## src/rtl/oam_dma_arbiter.sv

```systemverilog
// OAM write-port arbiter: CPU single-halfword writes vs. a 128-halfword DMA burst from source RAM.
// Optional `OAM_DMA_IRQ_EN adds a sticky dma_irq with dma_irq_ack.
module oam_dma_arbiter #(
  parameter int OAM_WORDS  = 128,
  parameter int ADDR_W     = 7,
  parameter int DATA_W     = 16,
  parameter int SRC_ADDR_W = 16
) (
  input  logic                  clk,
  input  logic                  reset,
  input  logic                  cpu_write_enable,
  input  logic [ADDR_W-1:0]     cpu_write_addr,
  input  logic [DATA_W-1:0]     cpu_write_data,
  output logic                  cpu_write_ready,
  input  logic                  dma_start,
  input  logic [SRC_ADDR_W-1:0] dma_src_base,
  output logic                  src_read_en,
  output logic [SRC_ADDR_W-1:0] src_read_addr,
  input  logic [DATA_W-1:0]     src_read_data,
  output logic                  oam_write_enable,
  output logic [ADDR_W-1:0]     oam_write_addr,
  output logic [DATA_W-1:0]     oam_write_data,
  output logic                  dma_busy,
`ifdef OAM_DMA_IRQ_EN
  output logic                  dma_irq,
  input  logic                  dma_irq_ack,
`endif
  output logic                  dma_done
);

  typedef enum logic [1:0] {IDLE, PRIME, RUN} state_t;

  localparam logic [ADDR_W-1:0] LAST = ADDR_W'(OAM_WORDS - 1);

  state_t                state;
  logic [ADDR_W-1:0]     count;
  logic [SRC_ADDR_W-1:0] src_addr;
  logic                  cpu_wr_q;
  logic [ADDR_W-1:0]     cpu_addr_q;
  logic [DATA_W-1:0]     cpu_data_q;
  logic                  cpu_accept;
  logic                  run_last;

  assign cpu_accept = cpu_write_enable && (state == IDLE);
  assign run_last   = (state == RUN) && (count == LAST);

  // src_addr always points at the read being issued this cycle; it wraps modulo 2^SRC_ADDR_W.
  always_ff @(posedge clk or posedge reset) begin
    if (reset) begin
      state      <= IDLE;
      count      <= '0;
      src_addr   <= '0;
      cpu_wr_q   <= 1'b0;
      cpu_addr_q <= '0;
      cpu_data_q <= '0;
    end else begin
      cpu_wr_q <= cpu_accept;
      if (cpu_accept) begin
        cpu_addr_q <= cpu_write_addr;
        cpu_data_q <= cpu_write_data;
      end
      unique case (state)
        IDLE: if (dma_start) begin
          state    <= PRIME;
          src_addr <= dma_src_base;
          count    <= '0;
        end
        PRIME: begin
          state    <= RUN;
          src_addr <= src_addr + SRC_ADDR_W'(1);
        end
        RUN: begin
          src_addr <= src_addr + SRC_ADDR_W'(1);
          count    <= count + ADDR_W'(1);
          if (count == LAST) state <= IDLE;
        end
        default: state <= IDLE;
      endcase
    end
  end

`ifdef OAM_DMA_IRQ_EN
  // Set beats ack when both land in the same cycle.
  always_ff @(posedge clk or posedge reset) begin
    if (reset)             dma_irq <= 1'b0;
    else if (run_last)     dma_irq <= 1'b1;
    else if (dma_irq_ack)  dma_irq <= 1'b0;
  end
`endif

  assign cpu_write_ready = (state == IDLE);
  assign dma_busy        = (state != IDLE);
  assign dma_done        = run_last;
  assign src_read_en     = (state == PRIME) || ((state == RUN) && (count != LAST));
  assign src_read_addr   = src_addr;

  // A CPU write can only land in IDLE or PRIME, so it never collides with a RUN write.
  assign oam_write_enable = cpu_wr_q || (state == RUN);
  assign oam_write_addr   = (state == RUN) ? count : cpu_addr_q;
  assign oam_write_data   = (state == RUN) ? src_read_data : cpu_data_q;

endmodule

```

## config.mk

```make
export PLATFORM = asap7
export DESIGN_NAME = oam_dma_arbiter
export DESIGN_NICKNAME = d
export VERILOG_FILES = /design/src/rtl/oam_dma_arbiter.sv
export SDC_FILE = /design/constraint.sdc
export NUM_CORES = 1
export LEC_CHECK = 0
export BUFFER_PORTS_ARGS = -buffer_cell BUFx3_ASAP7_75t_R
export CAP_MARGIN = 40
export CORE_AREA = 2.5 2.5 11.9 11.1
export CORNER = TC
export DETAILED_ROUTE_END_ITERATION = 10
export DIE_AREA = 0 0 14.4 13.6
export PLACE_DENSITY = 0.84
export SLEW_MARGIN = 5
export SYNTH_ARGS = -nofsm -noshare
export SYNTH_HDL_FRONTEND = slang
export SYNTH_SLANG_ARGS = --single-unit
export TNS_END_PERCENT = 50
```

## constraint.sdc

```tcl
# times in ps, capacitances in fF
create_clock -name clk -period 747 [get_ports clk]
set_input_delay 37.35 -clock clk [delete_from_list [all_inputs] [get_ports clk]]
set_output_delay 37.35 -clock clk [all_outputs]
set_load 0.5 [all_outputs]
```

==> results of run 1 <==
## final timing paths
check / startpoint / slack [ps] / endpoint / cells after the start
hold reg to reg: src_read_addr[7]$_DFFE_PP0P_ / 61 / src_read_addr[7]$_DFFE_PP0P_ / 1
hold / removal: dma_start / 4 / state[0]$_DFFE_PP0P_ / 3
setup / recovery: state[0]$_DFFE_PP0P_ / 237 / cpu_addr_q[3]$_DFFE_PP0P_ / 5
max in group asynchronous: reset / 679 / src_read_addr[5]$_DFFE_PP0P_ / 2
min in group asynchronous: reset / 19 / src_read_addr[14]$_DFFE_PP0P_ / 2
setup reg to reg: state[0]$_DFFE_PP0P_ / 237 / cpu_addr_q[3]$_DFFE_PP0P_ / 5
## registers in the layout, summed over array words and instances, names as in the netlist
signal	cells
count	7
cpu_addr_q	7
cpu_data_q	16
cpu_wr_q	1
src_read_addr	16
state	2
## layer usage
layer / global-route usage [%] / up-vias
M2: 11.55 / 1817
M3: 13.14 / 254
M6: 0 / 0
M1: - / 1342
M7: 0 / -
M4: 2.792 / 89
M5: 4.822 / 0
## worst register-to-register path: stages, from the launching register on
cell	delay [ps]
DFFASRHQNx1	106
NAND2x1	108
INVx1	120
NAND2x1	34
BUFx3	71
OA21x2	55
## area by class of cell
| cell class | instances | area [um2] | share of cell area (%) |
|---|---|---|---|
| Timing Repair Buffer | 126 | 10.69 | 19.16 |
| Tap cell | 62 | 1.808 | 3.242 |
| Sequential cell | 49 | 18.57 | 33.31 |
| Clock buffer | 7 | 0.6124 | 1.098 |
| Inverter | 32 | 1.414 | 2.536 |
| Tie cell | 49 | 2.143 | 3.843 |
| Multi-Input combinational cell | 207 | 20.53 | 36.81 |
## cells in the mapped netlist (4+ instances only)
master and n:
AO22x1 10, OR4x1 5, AO21x1 37, OAI21x1 4, NAND2x1 33, OA21x2 36, INVx1 32, AND2x2 6
DFFASRHQNx1 49, OR5x1 5, OR3x1 9, BUFx3 5, AOI21x1 7, AND3x1 8, AO32x1 10, NOR2x1 22
OAI22x1 4, BUFx2 14
## logic make-up (layout without fill, tap and decap cells)
family | after synthesis | in the layout | share of synthesized area, %
compound gates | 112 | 112 | 28.12
buf+inv | 51 | 165 | 6.803
simple gates | 95 | 95 | 20.76
flops | 49 | 49 | 44.22
other cells | 1 | 49 | 0.1041
## power by group through the flow
stage / Clock [mW] / Sequential [mW] / Combinational (mW)
after global placement: 0 / 0.165 / 0.283
after floorplan: 0 / 0.157 / 0.207
after CTS: 0.0364 / 0.163 / 0.289
final: 0.0358 / 0.163 / 0.287
after global routing: 0.0382 / 0.166 / 0.304
after detailed placement: 0 / 0.166 / 0.286
==> out/metrics.yaml, run 1 <==
run_status:
  status: "finished, final reports clean"
pwr:
  p_int_mw: 0.2970
  p_seq_share_pct: 33.6
  powerDensity_nw_per_um2: 8717
  ir_worst_vdd_uv: 2225
  p_comb_share_pct: 59.0
  swShare_pct: 38.90
  p_leak_nw: 38.11
  total_power_mw: 0.4861
  p_switching_mw: 0.1891
  power_frac_clock_pct: 7.4
cts:
  cts_tree: "built"
  cts.clk_slew.worst_paths_ps: 41
  clock-sinks: 49
  clkLatencyLatePin_ps: 58
  cts-resized-gates: 0
  htreeDepth: 2
  ctsHoldBuffers: 23
  cts-buffers-inserted: 5
  post-cts-setup-buffers: 0
  cts_buffer_depth: 2
  ctsRootBufferMaster: "BUFx2"
drt:
  vias: 3502
  wire_per_inst_um: 2.034
  viasPerCell: 6.583
  wl_m3_um: 505
  firstDrtPassIters: 4
  drt.antenna.violating_nets: 0
  top_layer: "M5"
  m2_length_um: 322
  drt-total-wl_um: 1082
  dr_wl_m4_um: 119
  dr.first_iter.drc_count: 99
  drc: 0
sta:
  drv_slew: 0
  hold_viol: 0
  worst_pin_slew_ps: 221.6
  slew_headroom_pct: 30.76
  skew_ps: 6.141
  rsz0062_at_grt: "false"
  finalCritPeriodShare_pct: 68.25
  fmax_mhz: 1961
  setup_slack_ps: 237.2
  finalSetupViolCount: 0
  finalCriticalPeriod_ps: 509.8
  hold_ws_ps: 3.551
  timing.setup.tns_ps: 0
setup_path:
  start_kind: "flip-flop"
  worst_setup_path_end_kind: "flip-flop"
  critPathMaxFanout: 45
  cp_slowest_cell: "INVx1"
  cp_data_arrival_time_ps: 551
  critical_path.top_delay_family: "buffers and inverters"
  path_class: "flip-flop to flip-flop"
  cp_num_buf_inv: 2
  crit_chain: "NAND2x1, INVx1, NAND2x1, BUFx3, OA21x2"
  required_ps: 788
  slowest_delay_ps: 115
  cpMostUsedCell: "NAND2x1"
layout:
  final_cell_mix: "BUFx3, DFFASRHQNx1, TIEHIx1"
  drive_above_1_share_pct: 38.94
  utilization_pct: 71.32
  final_common_cell: "BUFx3"
  design_area_um2: 55.77
  finalNonFillerCells: 532
  antennaDiodeCount: 0
  syn_to_final_growth_pct: 32.77
  layout.nets: 529
  nFillCells: 439
synthesis:
  synthCells: 308
  netlist_area_um2: 42.01
  synth_area_leaders: "DFFASRHQNx1, OA21x2, AO21x1, NAND2x1, NOR2x1"
  synth_top_area_share_pct: 44.22
  yosys_register_bits: 49
  yosys.area.top_type: "DFFASRHQNx1"
  yosys_warnings: 1
  synthDistinctLibCells: 26
  yosys_most_used_dff: "DFFASRHQNx1"
  avgSynthCellArea_um2: 0.1364
  ys_seq_area_share_pct: 44.22
  ys_async_sr_fraction_pct: 100.0
global_routing:
  grt_pass1_wl_um: 1657
  grt_max_degree: 50
  grt_overflow: 0
  grt_util_all_layers_pct: 6.558
  grt_pass1_vias: 3269
floorplanning:
  die_h_um: 13.60
  start_util_pct: 53.72
  fp.dieArea_um2: 195.8
  core-area_um2: 78.19
  fp.dieW_um: 14.40
  ioPinCount: 103
  row_count: 31
place:
  gp_congestion: 0.5336
  dpl_worst_slack_ps: 256.4
  place_area_um2: 53.48
  numPortBuffers: 102
  place_inst: 502
  post-dp-hpwl_um: 847.1
job:
  maxCapViolCount: 0
worst_hold_path:
  hold_path.class: "input port to flip-flop"
Note: power is estimated with default switching activity, not from simulation.
==> run 2: changes to the inputs <==
- CORE_AREA: 2.5 2.5 11.9 11.1 -> 2.5 2.5 12.5 11.7
- DIE_AREA: 0 0 14.4 13.6 -> 0 0 15 14.2
- PLACE_DENSITY: 0.84 -> 0.78
- clock period: 747 -> 450 ps (I/O delays scaled with it)
==> out/metrics.yaml, run 2 (synthesis results as in run 1) <==
run_status:
  status: "finished, final reports clean"  # unchanged
floorplanning:
  start_util_pct: 47.45  # was 53.72%
  ioPinCount: 103  # unchanged
  core-area_um2: 88.53  # was 78.19 um2
  fp.dieArea_um2: 213.0  # was 195.8 um2
  die_h_um: 14.20  # was 13.60 um
  fp.dieW_um: 15  # was 14.40 um
  row_count: 33  # was 31
layout:
  multi_input_area_um2: 20.53  # unchanged
  final_common_cell: "BUFx3"  # unchanged
  antennaDiodeCount: 0  # unchanged
  drive_above_1_share_pct: 43.84  # was 38.94%
  regArea_um2: 18.57  # unchanged
  final_cell_mix: "BUFx3, BUFx2, DFFASRHQNx1, TIEHIx1, AO21x1"  # was BUFx3, DFFASRHQNx1, TIEHIx1
  syn_to_final_growth_pct: 40.61  # was 32.77%
  design_area_um2: 59.06  # was 55.77 um2
  layout.nets: 569  # was 529
  nFillCells: 434  # was 439
  finalNonFillerCells: 577  # was 532
pwr:
  powerDensity_nw_per_um2: 14020  # was 8717 nW/um2
  swShare_pct: 38.24  # was 38.90%
  p_switching_mw: 0.3166  # was 0.1891 mW
  ir_worst_vdd_uv: 5457  # was 2225 uV
  power_frac_clock_pct: 8.8  # was 7.4%
  p_leak_nw: 41.33  # was 38.11 nW
  p_int_mw: 0.5113  # was 0.2970 mW
  p_comb_share_pct: 58.5  # was 59.0%
  p_seq_share_pct: 32.7  # was 33.6%
cts:
  cts_tree: "built"  # unchanged
  cts-resized-gates: 0  # unchanged
  post-cts-setup-buffers: 0  # unchanged
  cts_buffer_depth: 2  # unchanged
  ctsRootBufferMaster: "BUFx2"  # unchanged
  clock-sinks: 49  # unchanged
  clkLatencyLatePin_ps: 57  # was 58 ps
  cts.clk_slew.worst_paths_ps: 43  # was 41 ps
  htreeDepth: 2  # unchanged
  cts-buffers-inserted: 5  # unchanged
sta:
  finalCriticalPeriod_ps: 415.4
  skew_ps: 6.435  # was 6.141 ps
  fmax_mhz: 2407
  drv_slew: 0  # unchanged
  hold_viol: 0  # unchanged
  finalSetupViolCount: 0  # unchanged
  slew_headroom_pct: 30.29  # was 30.76%
  timing.setup.tns_ps: 0  # unchanged
  worst_pin_slew_ps: 223.1  # was 221.6 ps
  finalCritPeriodShare_pct: 92.31
  rsz0062_at_grt: "false"  # unchanged
place:
  place_area_um2: 53.77  # was 53.48 um2
  gp_congestion: 0.5316  # was 0.5336
  post-dp-hpwl_um: 844  # was 847.1 um
  place_inst: 508  # was 502
  numPortBuffers: 102  # unchanged
drt:
  vias: 3667  # was 3502
  wl_m3_um: 470  # was 505 um
  firstDrtPassIters: 4  # unchanged
  drc: 0  # unchanged
  drt-total-wl_um: 1115  # was 1082 um
  wire_per_inst_um: 1.932  # was 2.034 um
  dr.first_iter.drc_count: 60  # was 99
  m2_length_um: 384  # was 322 um
  dr_wl_m4_um: 167  # was 119 um
  drt.antenna.violating_nets: 0  # unchanged
  viasPerCell: 6.355  # was 6.583
global_routing:
  grt_overflow: 0  # unchanged
  grt_pass1_vias: 3470  # was 3269
  grt_max_degree: 50  # unchanged
  grt_pass1_wl_um: 1756  # was 1657 um
  grt_util_all_layers_pct: 6.229  # was 6.558%
setup_path:
  required_ps: 428  # was 788 ps
  path_class: "flip-flop to primary output"  # was flip-flop to flip-flop
  start_kind: "flip-flop"  # unchanged
  critPathMaxFanout: 37  # was 45
  worst_setup_path_end_kind: "primary output"  # was flip-flop
  cp_data_arrival_time_ps: 393  # was 551 ps
job:
  maxCapViolCount: 0  # unchanged
worst_hold_path:
  hold_path.class: "input port to flip-flop"  # unchanged
==> run 2: cell types whose count changed in the layout (fill, tap and decap cells not counted), sizes merged <==
| cell | previous run | this run |
|---|---|---|
| BUF | 133 | 174 |
==> run 2: power groups by stage <==
| stage | logic (mW) | clock network, mW | registers [mW] |
|---|---|---|---|
| 3_3_place_gp | 0.473 | 0 | 0.274 |
| 2_1_floorplan | 0.344 | 0 | 0.260 |
| 3_5_place_dp | 0.476 | 0 | 0.275 |
| 5_1_grt | 0.516 | 0.0771 | 0.275 |
| 6_report | 0.484 | 0.0727 | 0.271 |
| 4_1_cts | 0.490 | 0.0735 | 0.270 |
==> run 2: what timing repair did <==
item | CTS | global route
endpoints found under the hold margin | 36 | 1
setup endpoints to repair | 0 | 0
hold buffers | 60 | 1
==> run 2: path summary, 6_finish.rpt <==
path,startpoint,slack [ps],to,depth (start not counted)
min in group asynchronous,reset,6,cpu_data_q[1]$_DFFE_PP0P_,2
max in group asynchronous,reset,393,count[2]$_DFFE_PP0P_,2
min reg2reg,src_read_addr[7]$_DFFE_PP0P_,60,src_read_addr[7]$_DFFE_PP0P_,1
max reg2reg,state[0]$_DFFE_PP0P_,98,cpu_addr_q[6]$_DFFE_PP0P_,6
min,dma_src_base[8],3,src_read_addr[8]$_DFFE_PP0P_,3
max,state[1]$_DFFE_PP0P_,35,oam_write_data[5],5
==> run 2: cell type report <==
class                      instances  area share, %
multi-input combinational        207          34.76
sequential                        49          31.45
timing repair buffer             166          23.08
tie                               49          3.629
tap                               66          3.258
inverter                          32          2.394
clock buffer                       8          1.432
==> run 2: critical path, stage by stage, from the launching register on <==
cell,delay [ps]
DFFASRHQNx1,99
INVx1,55
AND2x2,87
NOR2x1,29
AO21x1,28
BUFx3,19
==> run 2: per-layer routing <==
layer  vias up  global-route usage (%)  share of wire (%)
M1        1423                       -                  -
M4          65                   4.258                 15
M5           4                   2.979                8.3
M6           0                       0                  0
M2        1926                   12.76                 34
M3         249                   10.86                 42
M7           -                       0                  0
==> run 2: stage by stage <==
stage	util, %	hold WS, ps	total power, mW	setup slack, ps
finish	66.72	2.918	0.8280	34.59
global route	66.72	0.6621	0.8685	16.87
CTS	66.63	2.200	0.8339	41.43
detailed placement	60.74	48.41	0.7514	113.3
global placement	60.74	48.34	0.7472	118.5
floorplan	-	33.17	0.6041	183.1
